**src/rtl/gnr_attractor_ctrl.sv**
```systemverilog
// Floyd cycle-detection controller for a gene-network cell array: finds attractor period, transient and an attractor state.
// `define GNR_TRANSIENT_EN adds the reload/advance/meet phases for exact transient; otherwise transient reports 0.
module gnr_attractor_ctrl #(
    parameter int N_NODES   = 8,
    parameter int CNT_W     = 16,
    parameter int MAX_STEPS = 1000
) (
    input  logic               clk,
    input  logic               rst,
    input  logic               start,
    output logic               busy,
    output logic               nodes_reset,
    output logic               start_s0,
    output logic               start_s1,
    input  logic [N_NODES-1:0] s0_vec,
    input  logic [N_NODES-1:0] s1_vec,
    output logic               res_valid,
    input  logic               res_ready,
    output logic               found,
    output logic [CNT_W-1:0]   period,
    output logic [CNT_W-1:0]   transient,
    output logic [N_NODES-1:0] attractor
);

    typedef enum logic [3:0] {
        S_IDLE,
        S_LOAD,
        S_F_STEP,
        S_F_CHK,
        S_L_STEP,
        S_L_CHK,
`ifdef GNR_TRANSIENT_EN
        S_RELOAD,
        S_A_STEP,
        S_A_CHK,
        S_M_CHK,
        S_M_STEP,
        S_M_PAD,
`endif
        S_DONE
    } state_t;

    localparam logic [CNT_W-1:0] MAX_C = CNT_W'(MAX_STEPS);

    state_t             r_state;
    state_t             w_state_nxt;
    logic [CNT_W-1:0]   r_n;
    logic [CNT_W-1:0]   r_l;
`ifdef GNR_TRANSIENT_EN
    logic [CNT_W-1:0]   r_a;
    logic [CNT_W-1:0]   r_m;
`endif
    logic               r_busy;
    logic               r_nodes_reset;
    logic               r_start_s0;
    logic               r_start_s1;
    logic               r_res_valid;
    logic               r_found;
    logic [CNT_W-1:0]   r_period;
    logic [CNT_W-1:0]   r_transient;
    logic [N_NODES-1:0] r_attractor;

    logic w_eq;
    logic w_busy_nxt;
    logic w_nodes_reset_nxt;
    logic w_start_s0_nxt;
    logic w_start_s1_nxt;
    logic w_res_valid_nxt;

    assign w_eq = (s0_vec == s1_vec);

    function automatic logic [CNT_W-1:0] sat_inc(input logic [CNT_W-1:0] v);
        return (&v) ? v : v + CNT_W'(1);
    endfunction

    // State register plus counters and result registers
    always_ff @(posedge clk) begin
        if (rst) begin
            r_state       <= S_IDLE;
            r_n           <= '0;
            r_l           <= '0;
`ifdef GNR_TRANSIENT_EN
            r_a           <= '0;
            r_m           <= '0;
`endif
            r_busy        <= 1'b0;
            r_nodes_reset <= 1'b0;
            r_start_s0    <= 1'b0;
            r_start_s1    <= 1'b0;
            r_res_valid   <= 1'b0;
            r_found       <= 1'b0;
            r_period      <= '0;
            r_transient   <= '0;
            r_attractor   <= '0;
        end else begin
            r_state       <= w_state_nxt;
            r_busy        <= w_busy_nxt;
            r_nodes_reset <= w_nodes_reset_nxt;
            r_start_s0    <= w_start_s0_nxt;
            r_start_s1    <= w_start_s1_nxt;
            r_res_valid   <= w_res_valid_nxt;
            case (r_state)
                S_LOAD: begin
                    r_n         <= '0;
                    r_found     <= 1'b0;
                    r_period    <= '0;
                    r_transient <= '0;
                    r_attractor <= '0;
                end
                S_F_STEP: r_n <= sat_inc(r_n);
                S_F_CHK:  r_l <= '0;
                S_L_STEP: r_l <= sat_inc(r_l);
                S_L_CHK: begin
                    if (w_eq) begin
                        r_period <= r_l;
`ifndef GNR_TRANSIENT_EN
                        // Meeting point is on the cycle but not necessarily its entry
                        r_found     <= 1'b1;
                        r_transient <= '0;
                        r_attractor <= s0_vec;
`endif
                    end
                end
`ifdef GNR_TRANSIENT_EN
                S_RELOAD: begin
                    r_a <= '0;
                    r_m <= '0;
                end
                S_A_STEP: r_a <= sat_inc(r_a);
                S_M_CHK: begin
                    if (w_eq) begin
                        r_found     <= 1'b1;
                        r_transient <= r_m;
                        r_attractor <= s0_vec;
                    end
                end
                S_M_STEP: r_m <= sat_inc(r_m);
`endif
                default: ;
            endcase
        end
    end

    always_comb begin
        w_state_nxt = r_state;
        case (r_state)
            S_IDLE:   if (start) w_state_nxt = S_LOAD;
            S_LOAD:   w_state_nxt = S_F_STEP;
            S_F_STEP: w_state_nxt = S_F_CHK;
            S_F_CHK: begin
                if (r_n >= CNT_W'(2) && w_eq)
                    w_state_nxt = S_L_STEP;
                else if (r_n == MAX_C)
                    w_state_nxt = S_DONE;
                else
                    w_state_nxt = S_F_STEP;
            end
            S_L_STEP: w_state_nxt = S_L_CHK;
            S_L_CHK: begin
`ifdef GNR_TRANSIENT_EN
                w_state_nxt = w_eq ? S_RELOAD : S_L_STEP;
`else
                w_state_nxt = w_eq ? S_DONE : S_L_STEP;
`endif
            end
`ifdef GNR_TRANSIENT_EN
            S_RELOAD: w_state_nxt = (r_period == '0) ? S_M_CHK : S_A_STEP;
            S_A_STEP: w_state_nxt = S_A_CHK;
            // Hare leads the tortoise by exactly lambda before the meet phase
            S_A_CHK:  w_state_nxt = (r_a >= r_period) ? S_M_CHK : S_A_STEP;
            S_M_CHK:  w_state_nxt = w_eq ? S_DONE : S_M_STEP;
            S_M_STEP: w_state_nxt = S_M_PAD;
            S_M_PAD:  w_state_nxt = S_M_CHK;
`endif
            S_DONE:   if (res_ready) w_state_nxt = S_IDLE;
            default:  w_state_nxt = S_IDLE;
        endcase
    end

    // Outputs decoded from the next state so the flops line up with the state they belong to
    always_comb begin
        w_busy_nxt        = (w_state_nxt != S_IDLE);
        w_res_valid_nxt   = (w_state_nxt == S_DONE);
        w_nodes_reset_nxt = (w_state_nxt == S_LOAD);
        w_start_s0_nxt    = (w_state_nxt == S_F_STEP);
        w_start_s1_nxt    = (w_state_nxt == S_F_STEP) || (w_state_nxt == S_L_STEP);
`ifdef GNR_TRANSIENT_EN
        w_nodes_reset_nxt = w_nodes_reset_nxt || (w_state_nxt == S_RELOAD);
        // M_PAD pulses s0 alone so the tortoise pass bit is re-armed
        w_start_s0_nxt    = w_start_s0_nxt || (w_state_nxt == S_M_STEP) || (w_state_nxt == S_M_PAD);
        w_start_s1_nxt    = w_start_s1_nxt || (w_state_nxt == S_A_STEP) || (w_state_nxt == S_M_STEP);
`endif
    end

    assign busy        = r_busy;
    assign nodes_reset = r_nodes_reset;
    assign start_s0    = r_start_s0;
    assign start_s1    = r_start_s1;
    assign res_valid   = r_res_valid;
    assign found       = r_found;
    assign period      = r_period;
    assign transient   = r_transient;
    assign attractor   = r_attractor;

endmodule

```
**config.mk**
```make
export PLATFORM = ihp-sg13g2
export DESIGN_NAME = gnr_attractor_ctrl
export DESIGN_NICKNAME = d
export VERILOG_FILES = /design/src/rtl/gnr_attractor_ctrl.sv
export SDC_FILE = /design/constraint.sdc
export NUM_CORES = 1
export LEC_CHECK = 0
export ABC_AREA = 1
export BUFFER_PORTS_ARGS = -buffer_cell sg13g2_buf_2
export CAP_MARGIN = 20
export CELL_PAD_IN_SITES_DETAIL_PLACEMENT = 0
export CELL_PAD_IN_SITES_GLOBAL_PLACEMENT = 2
export CORE_AREA = 24 24 165 168
export CTS_CLUSTER_SIZE = 7
export DETAILED_ROUTE_END_ITERATION = 8
export DIE_AREA = 0 0 189 192
export PLACE_DENSITY_LB_ADDON = 0.1
export REMOVE_ABC_BUFFERS = 1
export SLEW_MARGIN = 0
export SYNTH_ARGS = -nofsm -noshare
export SYNTH_HDL_FRONTEND = slang
export SYNTH_SLANG_ARGS = --single-unit
```
**constraint.sdc**
```tcl
create_clock -name clk -period 1.6 [get_ports clk]
set_input_delay 0.08 -clock clk [delete_from_list [all_inputs] [get_ports clk]]
set_output_delay 0.08 -clock clk [all_outputs]
set_load 0.02 [all_outputs]
```
After elaboration in Yosys (flattened, before gate mapping) --
Index checks and enable logic that the tools add are counted.
Storage, ports and cells: output and inout bits 46, register bits after elaboration 82
Cells by class: muxes and demuxes 18, reductions and logical operators 12, equal/unequal tests 15, $lt $le $gt $ge 1, $add $sub $neg 2
Operators with widths (number):
- 16-bit case mux with 2 select lines | 4
- 16-bit 2-to-1 mux | 4
- 16-bit by 1-bit adder with 16-bit output, second input constant | 2
- 16-bit AND reduction | 2
- 4-bit case mux with 7 select lines | 1
- 4-bit by 3-bit equality test with 1-bit output, second input constant | 5
- 16-bit by 10-bit equality test with 1-bit output, second input constant | 1
- 16-bit by 2-bit >= comparator with 1-bit output, second input constant | 1
- 8-bit case mux with 2 select lines | 1
- 4-bit by 2-bit equality test with 1-bit output, second input constant | 3
- 4-bit by 1-bit equality test with 1-bit output, second input constant | 2
- 8-bit equality test | 1
- 4-bit 2-to-1 mux | 2
- 8-bit 2-to-1 mux | 1
- 3-bit 2-to-1 mux | 2
- 2-bit != test, second input constant | 3
- 2-bit AND reduction | 3
- 2-bit nonzero test | 3
- 4-bit logical NOT | 1
- 4-bit nonzero test | 1
- 2-bit 2-to-1 mux | 1
- 1-bit case mux with 2 select lines | 1
- 1-bit logical AND | 1
- 1-bit logical OR | 1
- 1-bit 2-to-1 mux | 1

Longest topological paths before layout --
Gate-level depths: netlist of the first run.
word-level depth 6, mapped depth 17, mapped depth without buffers 16

Least setup slack after synthesis of the first run --
Ideal clock, no wire load.
path kind register to register, start point reg r_l[1], end point reg r_l[5], cell stages (with the launch flop) 12, path slack 0.065 ns, library setup time 0.126 ns, arrival 1.408 ns, required time 1.474 ns, cell sequence dfrbpq_1 -> nand2_2 -> nor3_2 -> nand4_1 -> nor3_2 -> nand4_1 -> nor3_2 -> nand3_1 -> nand2_2 -> buf_8 -> nand3_1 -> a21oi_1
On the way: cells in the longest elaborated chain, start to end 3
Ends and longest elaborated chain:
- start: declaration | RTL line 48 | logic [CNT_W-1:0] r_l;
- start signal: assignment | RTL line 112 | S_L_STEP: r_l <= sat_inc(r_l);
- 16-bit by 1-bit adder with 16-bit output / 16-bit AND reduction (equally long branches) | RTL line 73 | return (&v) ? v : v + CNT_W'(1);
- 16-bit 2-to-1 mux / 2-bit != test (equally long branches)
- 16-bit case mux with 2 select lines / 2-bit AND reduction (equally long branches)
Several ways; a longest one is shown, not always the timed one. The select of a mux whose other input is x is not followed. A chain may end at the register's enable or synchronous reset.

Worst setup path after layout of the first run --
start point reg r_n[0], end point reg r_n[1]
On the way: cells in the longest elaborated chain, start to end 3
Ends and longest elaborated chain:
- start: declaration | RTL line 47 | logic [CNT_W-1:0] r_n;
- start signal: assignment | RTL line 110 | S_F_STEP: r_n <= sat_inc(r_n);
- 16-bit by 1-bit adder with 16-bit output / 16-bit AND reduction (equally long branches) | RTL line 73
- 16-bit 2-to-1 mux / 2-bit != test (equally long branches)
- 16-bit case mux with 2 select lines / 2-bit AND reduction (equally long branches)
Several ways; a longest one is shown, not always the timed one. The select of a mux whose other input is x is not followed.

==> results.py, run 1 <==
metrics = {
    "setup_path": {
        "crit_required_ns": 1.77,
        "cp_slowest_stage_delay_ns": 0.19,
        "worst_r2r_endpoint": "r_n[1]",
        "cp.buffers_inverters": 4,
        "path_cells": "nand2_2 > inv_2 > nand3_1 > nor2_2 > nand3_1 > nor2b_1 > nand2_1 > nor2_2 > nand2_2 > inv_2 > nand3_1 > nand2_2 > nand2_2 > inv_4 > buf_8 > a22oi_1 > nor2_1",
        "cp_num_cells": 17,
        "startpoint": "r_n[0]",
        "crit_path_frequent_cell": "nand2_2",
        "reg2regPathDepth": 17,
        "r2r-start": "r_n[0]",
        "critPathKind": "reg2reg",
        "slowest_stage": "dfrbpq_2",
        "ff2ff_setup_slack_ns": 0.07,
        "cp-end-kind": "flip-flop",
        "critPathTopFamily": "simple AND/OR/NAND/NOR gates",
        "critPathLaunchType": "flip-flop",
        "cp.arrival_ns": 1.71,
        "path_max_fanout": 7,
    },
    "route": {
        "wl_metal3_um": 5840,
        "antenna_left": 0,
        "totalWireLength_um": 13500,
        "wl_per_cell_um": 21.7,
        "wl_metal4_um": 98,
        "drc": 0,
        "drt_pass1_iterations": 4,
        "drtIter0Drc": 124,
        "drt-metal2-wl_um": 7600,
        "via_per_inst": 5.18,
        "vias": 3226,
    },
    "sta": {
        "timing.fmax_mhz": 652,
        "worst_slack_ns": 0.0651,
        "relSlewSlack_pct": 86.8,
        "period_needed_ns": 1.53,
        "skew_ns": 0.0109,
        "fanout_violations": 1,
        "fin_hold_ws_ns": 0.0134,
        "min_period_over_period_pct": 95.9,
        "report.final.hold_viol_count": 0,
        "final-setup-viol-count": 0,
        "rsz0062_at_grt": "true",
        "slew_viol_final": 0,
        "tightest_slew_ns": 0.332,
    },
    "global_routing": {
        "grt_pass1_vias": 3349,
        "antenna_found_initial": 0,
        "grt_pass1_wl_um": 21400,
        "grt_max_degree": 17,
        "gr-total-overflow": 0,
        "grt_usage_pct": 5.20,
    },
    "die": {
        "dieArea_um2": 36300,
        "fp.dieW_um": 189,
        "die_y_um": 192,
        "pin_count": 66,
        "coreArea_um2": 19700,
        "tap_cells": 0,
        "start_util_pct": 31.5,
        "rows": 37,
    },
    "power": {
        "power_mw": 4.87,
        "p_leak_nw": 729,
        "powerDensity_nw_per_um2": 571,
        "vdd_drop_max_mv": 22.4,
    },
    "logic_synthesis": {
        "ys_seq_area_share_pct": 51.5,
        "ys_warn_count": 1,
        "synth_ff_type": "dfrbpq_1",
        "synth_area_um2": 6190,
        "ys_types": 26,
        "synthCells": 426,
        "synth_seq_cells": 65,
        "avgSynthCellArea_um2": 14.5,
    },
    "clock_tree": {
        "clock_sinks": 65,
        "clockBufferDepth": 2,
        "clk_pin_slew_ns": 0.03,
        "ctsHtreeMaxLevel": 4,
        "cts_tree": "built",
        "clk_latency_ns": 0.30,
        "numCtsBuffers": 17,
        "cts_root_buf": "buf_8",
    },
    "final_layout": {
        "nets": 630,
        "final_cell_mix": "tiehi (65), dfrbpq_1 (62), a21oi_1 (61), inv_1 (57), buf_1 (54)",
        "final-seq-area_um2": 3190,
        "area_delta_synth_final_pct": 37.9,
        "final_area_um2": 8530,
        "multiInputGateArea_um2": 2540,
        "final_common_cell": "tiehi",
        "diodes": 0,
        "num-fill-cells": 1266,
        "layout-drive-gt1-share_pct": 17.7,
    },
    "place": {
        "portBuffers": 49,
        "routabilityCongestion": 0.542,
        "pre_cts_ws_ns": 0.0103,
        "dpl.hpwl_um": 10600,
        "dpl_cell_area_um2": 7340,
    },
    "status": {
        "outcome": "finished with violations",
        "failed_checks": "max-fanout violations",
    },
    "job": {
        "cap_violations": 0,
    },
    "hold_path": {
        "hold_start": "s0_vec[3]",
        "hold_depth": 3,
        "holdPathEnd": "attractor[3]",
        "min_path_type": "in2reg",
    },
}
[cell families (layout without fill, tap and decap cells)]
kind of cell | count (synthesis) | after routing | synth area share (%)
AOI/OAI and AO/OA | 74 | 74 | 11.1
xor gates and xnor gates | 8 | 8 | 1.88
buffers and inverters | 80 | 198 | 8.62
DFF | 65 | 65 | 51.5
other | 2 | 81 | 0.235
and+or+nand+nor | 197 | 197 | 26.7
[where the power goes]
part	total, mW	switching (mW)	internal [mW]
clock	2.16	0.634	1.52
sequential	2.30	0.0184	2.28
combinational	0.412	0.258	0.154
[worst max path at each step]
| stage | slack [ns] | end |
|---|---|---|
| 3_3_place_gp | 0.08 | r_n[13] |
| 5_1_grt | -0.11 | r_n[10] |
| 6_report | 0.07 | r_n[1] |
| 3_5_place_dp | 0.01 | r_n[7] |
| 4_1_cts | 0.0003 | r_n[7] |
| 2_1_floorplan | -0.52 | start_s1 |
[tightest hold or removal path, cell delays in order]
cell and delay [ns]:
buf_2 0.07, a21oi_1 0.08, nor3_1 0.04
[stage by stage]
stage	setup TNS [ns]	utilization, %	std cells
after global routing	-1.54	43.4	623
final	0	43.4	623
after global placement	0	37.3	568
after CTS	0	42.4	611
after detailed placement	0	37.3	568
after floorplan	-7.31	-	472
[per-layer routing]
layer / up-vias / global-route usage [%] / part of all wire, %
Metal3: 32 / 8.14 / 43
Metal5: - / 0 / 0.015
Metal4: 3 / 0 / 0.72
Metal1: 1740 / - / -
Metal2: 1451 / 13.3 / 56
[state kept, by name (all words and copies together) (netlist names)]
signal,cells
attractor,8
nodes_reset,1
start_s1,1
res_valid,1
r_l,16
r_n,16
r_state,3
found,1
period,16
start_s0,1
busy,1
[layout make-up]
type,count,area share (%)
inverters,47,3.15
clock buffers,17,8.78
repair buffers,119,13.1
tie cells,81,6.89
flip-flops and latches,65,37.4
multi-input cells,279,29.7
clock inverters,15,0.957
[Yosys cell counts (2+ instances only)]
| cell type | n | area (µm²) |
|---|---|---|
| o21ai_1 | 3 | 27.2 |
| nand3_1 | 37 | 336 |
| dfrbpq_1 | 65 | 3180 |
| nor3_1 | 22 | 200 |
| xor2_1 | 6 | 87.1 |
| nand2_2 | 3 | 32.7 |
| nand2_1 | 65 | 472 |
| nor4_1 | 4 | 43.5 |
| nor3_2 | 3 | 49.0 |
| nand2b_1 | 10 | 90.7 |
| buf_4 | 2 | 29.0 |
| nor2b_1 | 4 | 36.3 |
| a22oi_1 | 5 | 54.2 |
| nand4_1 | 8 | 87.1 |
| nor2_2 | 3 | 32.7 |
| xnor2_1 | 2 | 29.0 |
| nor2_1 | 38 | 276 |
| a21oi_1 | 65 | 590 |
| inv_1 | 45 | 245 |
| buf_1 | 30 | 218 |
[what timing repair did]
action	in CTS	in global routing
endpoints found under the setup margin	2	39
setup buffers	2	12
pin swaps	0	6
hold endpoints to repair	10	0
hold buffers	9	0
gates resized for setup	0	29
Note: power is estimated with default switching activity, not from simulation.
==> run 2: changes to the inputs <==
--- a/config.mk
+++ b/config.mk
@@ -15,7 +15,6 @@
 export DETAILED_ROUTE_END_ITERATION = 8
 export DIE_AREA = 0 0 189 192
 export PLACE_DENSITY_LB_ADDON = 0.1
-export REMOVE_ABC_BUFFERS = 1
 export SLEW_MARGIN = 0
 export SYNTH_ARGS = -nofsm -noshare
 export SYNTH_HDL_FRONTEND = slang
==> results.py, run 2 (synthesis gave the netlist of run 1 again) <==
metrics = {
    "final_layout": {
        "final_common_cell": "tiehi",
        "nets": 626,
        "diodes": 0,
        "layout-drive-gt1-share_pct": 17.8,
        "final_cell_mix": "tiehi (65), dfrbpq_1 (61), a21oi_1 (59), nand2_1 (59), inv_1 (57)",
        "post-route-util_pct": 43.3,
        "layout.cells.non_filler": 619,
        "area_delta_synth_final_pct": 37.5,
        "num-fill-cells": 1249,
    },
    "hold_path": {
        "min_path_type": "in2reg",
        "hold_depth": 3,
    },
    "status": {
        "outcome": "finished with violations",
        "failed_checks": "max-fanout violations",
    },
    "route": {
        "wl_metal4_um": 55,
        "wl_per_cell_um": 21.3,
        "antenna_left": 0,
        "drc": 0,
        "wl_metal3_um": 5580,
        "drt-metal2-wl_um": 7560,
        "vias": 3133,
        "drt_pass1_iterations": 4,
        "via_per_inst": 5.06,
        "totalWireLength_um": 13200,
        "drtIter0Drc": 98,
    },
    "global_routing": {
        "grt_pass1_vias": 3306,
        "grt_usage_pct": 5.10,
        "gr-total-overflow": 0,
        "antenna_found_initial": 0,
        "grt_pass1_wl_um": 21000,
        "grt_max_degree": 17,
    },
    "sta": {
        "report.final.hold_viol_count": 0,
        "skew_ns": 0.00796,
        "rsz0062_at_grt": "true",
        "fanout_violations": 1,
        "tightest_slew_ns": 0.386,
        "slew_viol_final": 0,
        "finalSetupTns_ns": 0,
        "timing.fmax_mhz": 643,
        "period_needed_ns": 1.56,
        "final-setup-viol-count": 0,
        "relSlewSlack_pct": 84.6,
        "min_period_over_period_pct": 97.2,
    },
    "power": {
        "p_leak_nw": 734,
        "power_mw": 4.86,
        "p_seq_share_pct": 47.4,
        "power.switching_mw": 0.902,
        "combPwrFrac_pct": 8.3,
        "sw_frac_of_total_pct": 18.6,
        "p_int_mw": 3.96,
        "powerDensity_nw_per_um2": 571,
        "pwr-share-clk_pct": 44.3,
        "vdd_drop_max_mv": 9.65,
    },
    "place": {
        "portBuffers": 49,
        "routabilityCongestion": 0.499,
        "placedCellCount": 567,
        "dpl.hpwl_um": 10200,
    },
    "die": {
        "rows": 37,
        "coreArea_um2": 19700,
        "tap_cells": 0,
        "die_y_um": 192,
        "pin_count": 66,
        "dieArea_um2": 36300,
        "fp.dieW_um": 189,
        "start_util_pct": 31.5,
    },
    "clock_tree": {
        "clock_sinks": 65,
        "cts_tree": "built",
        "ctsHtreeMaxLevel": 4,
        "clockBufferDepth": 2,
        "clk_latency_ns": 0.30,
        "cts_root_buf": "buf_8",
        "clk_pin_slew_ns": 0.03,
        "numCtsBuffers": 17,
    },
    "setup_path": {
        "reg2regPathDepth": 17,
        "crit_required_ns": 1.76,
        "cp.arrival_ns": 1.72,
        "path_max_fanout": 7,
        "cp-end-kind": "flip-flop",
        "critPathKind": "reg2reg",
        "critPathLaunchType": "flip-flop",
    },
    "job": {
        "cap_violations": 0,
    },
}
## run 2: timing repair
item | in CTS | in global routing
hold buffers | 9 | 0
gates resized for setup | 0 | 31
hold endpoints to repair | 12 | 0
setup buffers | 0 | 11
endpoints found under the setup margin | 0 | 47
## run 2: path summary, 6_finish.rpt
kind / slack [ns] / to / startpoint
max: 0.04 / r_n[12] / r_n[0]
min: 0.01 / attractor[3] / s0_vec[3]
max reg2reg: 0.04 / r_n[12] / r_n[0]
min reg2reg: 0.30 / period[4] / period[4]
## run 2: per-layer routing
metal	up-vias	global-route usage (%)	share of wire, %
Metal1	1735	-	-
Metal2	1380	12.9	57
Metal3	18	8.07	42
Metal4	0	0	0.42
Metal5	-	0	0
## run 2: final cells by class
cell class	count	area [µm²]	area share (%)
Clock buffer	17	749	8.81
Clock inverter	15	81.6	0.959
Inverter	47	272	3.20
Multi-Input combinational cell	279	2530	29.7
Sequential cell	65	3190	37.5
Tie cell	81	588	6.91
Timing Repair Buffer	115	1100	12.9
## run 2: metrics by stage
step	cell area (µm²)	worst slack, ns	hold WS, ns
floorplan	6760	0.0654	0.188
global placement	7320	0.0488	0.276
detailed placement	7320	0.0243	0.273
CTS	8290	0.00832	0.00344
global route	8510	-0.106	0.0124
finish	8510	0.0444	0.0134
## run 2: critical path, stage by stage (launching register included)
cell and delay (ns):
dfrbpq_1 0.19, nand2_2 0.06, inv_2 0.03, nand3_1 0.10
nor2_2 0.11, nand3_1 0.11, nor2b_1 0.10, nand2_1 0.09
nor2_2 0.08, nand2_2 0.07, inv_2 0.04, nand3_1 0.08
nand2_2 0.05, nand2_2 0.08, inv_4 0.04, buf_8 0.08
a21oi_2 0.03, nor3_2 0.09
## run 2: power by group through the flow
stage	combinational, mW	clock (mW)	sequential, mW
final	0.404	2.15	2.30
after global routing	0.454	2.29	2.31
after CTS	0.397	2.21	2.30
after detailed placement	0.381	0	2.32
after global placement	0.383	0	2.32
after floorplan	0.200	0	2.35
==> run 3: changes to the inputs <==
--- a/config.mk
+++ b/config.mk
@@ -14,6 +14,7 @@
 export CTS_CLUSTER_SIZE = 7
 export DETAILED_ROUTE_END_ITERATION = 8
 export DIE_AREA = 0 0 189 192
+export HOLD_SLACK_MARGIN = 0.15
 export PLACE_DENSITY_LB_ADDON = 0.1
 export SLEW_MARGIN = 0
 export SYNTH_ARGS = -nofsm -noshare
==> results.py, run 3 (synthesis gave the netlist of run 1 again) <==
metrics = {
    "final_layout": {
        "area_delta_synth_final_pct": 38.1,
        "multiInputGateArea_um2": 2530,
        "layout-drive-gt1-share_pct": 17.7,
        "final_cell_mix": "tiehi (65), dfrbpq_1 (61), a21oi_1 (59), nand2_1 (59), inv_1 (57)",
        "final_area_um2": 8540,
        "final_common_cell": "tiehi",
        "nets": 628,
        "diodes": 0,
        "num-fill-cells": 1246,
        "final-seq-area_um2": 3190,
    },
    "sta": {
        "slew_viol_final": 0,
        "relSlewSlack_pct": 84.6,
        "tightest_slew_ns": 0.386,
        "period_needed_ns": 1.55,
        "skew_ns": 0.00796,
        "timing.fmax_mhz": 644,
        "fanout_violations": 1,
        "rsz0062_at_grt": "true",
        "min_period_over_period_pct": 97.1,
        "final-setup-viol-count": 0,
        "report.final.hold_viol_count": 0,
    },
    "die": {
        "tap_cells": 0,
        "coreArea_um2": 19700,
        "fp.dieW_um": 189,
        "die_y_um": 192,
        "dieArea_um2": 36300,
        "start_util_pct": 31.5,
        "pin_count": 66,
        "rows": 37,
    },
    "clock_tree": {
        "cts_root_buf": "buf_8",
        "clock_sinks": 65,
        "numCtsBuffers": 17,
        "clk_latency_ns": 0.30,
        "clk_pin_slew_ns": 0.03,
        "ctsHtreeMaxLevel": 4,
        "cts_tree": "built",
        "clockBufferDepth": 2,
    },
    "setup_path": {
        "critPathTopFamily": "simple AND/OR/NAND/NOR gates",
        "crit_path_frequent_cell": "nand2_2",
        "cp_slowest_stage_delay_ns": 0.19,
        "startpoint": "r_n[0]",
        "path_cells": "nand2_2 > inv_2 > nand3_1 > nor2_2 > nand3_1 > nor2b_1 > nand2_1 > nor2_2 > nand2_2 > inv_2 > nand3_1 > nand2_2 > nand2_2 > inv_4 > buf_8 > a21oi_2 > nor3_2",
        "critPathKind": "reg2reg",
        "path_max_fanout": 7,
        "cp-end-kind": "flip-flop",
        "cp.arrival_ns": 1.72,
        "critPathLaunchType": "flip-flop",
        "crit_required_ns": 1.76,
        "cp.buffers_inverters": 4,
        "slowest_stage": "dfrbpq_1",
        "r2r-start": "r_n[0]",
    },
    "place": {
        "routabilityCongestion": 0.499,
        "dpl_cell_area_um2": 7320,
        "portBuffers": 49,
        "dpl.hpwl_um": 10200,
    },
    "job": {
        "cap_violations": 0,
    },
    "route": {
        "drtIter0Drc": 96,
        "drc": 0,
        "vias": 3138,
        "wl_per_cell_um": 21.3,
        "totalWireLength_um": 13200,
        "via_per_inst": 5.05,
        "antenna_left": 0,
        "drt_pass1_iterations": 4,
    },
    "power": {
        "p_leak_nw": 733,
        "power_mw": 4.86,
        "powerDensity_nw_per_um2": 569,
        "vdd_drop_max_mv": 9.65,
    },
    "global_routing": {
        "grt_max_degree": 17,
        "grt_pass1_vias": 3318,
        "grt_usage_pct": 5.11,
        "grt_pass1_wl_um": 21000,
        "antenna_found_initial": 0,
        "gr-total-overflow": 0,
    },
    "hold_path": {
        "hold_start": "period[4]",
        "min_path_type": "reg2reg",
    },
    "status": {
        "failed_checks": "max-fanout violations",
        "outcome": "finished with violations",
    },
}
[run 3: final cells by class]
cell class | count | area share [%]
clock inverters | 15 | 0.956
inverters | 47 | 3.19
tie cells | 81 | 6.88
flip-flops and latches | 65 | 37.4
multi-input cells | 279 | 29.6
clock buffers | 17 | 8.77
repair buffers | 117 | 13.2
[run 3: report_power, final]
group          switching (mW)  internal (mW)
registers              0.0180           2.28
logic                   0.253          0.154
clock network           0.633           1.52
[run 3: through the flow]
step / hold slack, ns / util, % / setup slack, ns / setup TNS [ns] / std cells
floorplan: 0.188 / - / 0.0654 / 0 / 505
global placement: 0.276 / 37.2 / 0.0488 / 0 / 567
detailed placement: 0.273 / 37.2 / 0.0243 / 0 / 567
CTS: 0.305 / 42.3 / 0.00832 / 0 / 610
global route: 0.323 / 43.4 / -0.106 / -1.51 / 621
finish: 0.297 / 43.4 / 0.0466 / 0 / 621
[run 3: repair_timing]
item                       in CTS  in global routing
setup buffers                   0                 11
hold buffers                   11                  0
setup endpoints to repair       0                 47
hold endpoints to repair       20                  0
gates resized for setup         0                 31
[run 3: routing by layer]
layer	track usage, %	vias to the layer above	routed length [µm]
Metal3	8.09	18	5610
Metal2	12.9	1381	7550
Metal1	-	1739	-
Metal4	0	0	66
Metal5	0	-	0
[run 3: final timing paths]
kind	cells after the start	to	slack [ns]
worst min register to register	2	period[4]	0.30
worst max register to register	17	r_n[12]	0.05
worst max-delay path	17	r_n[12]	0.05
worst min-delay path	2	period[4]	0.30
[run 3: worst register-to-register path: cells and delay by family, from the launching register on]
kind | cells | stage delay, ns
AND/OR/NAND/NOR | 12 | 1.02
flip-flops | 1 | 0.19
buffers and inverters | 4 | 0.19
AO/OA/AOI/OAI | 1 | 0.03
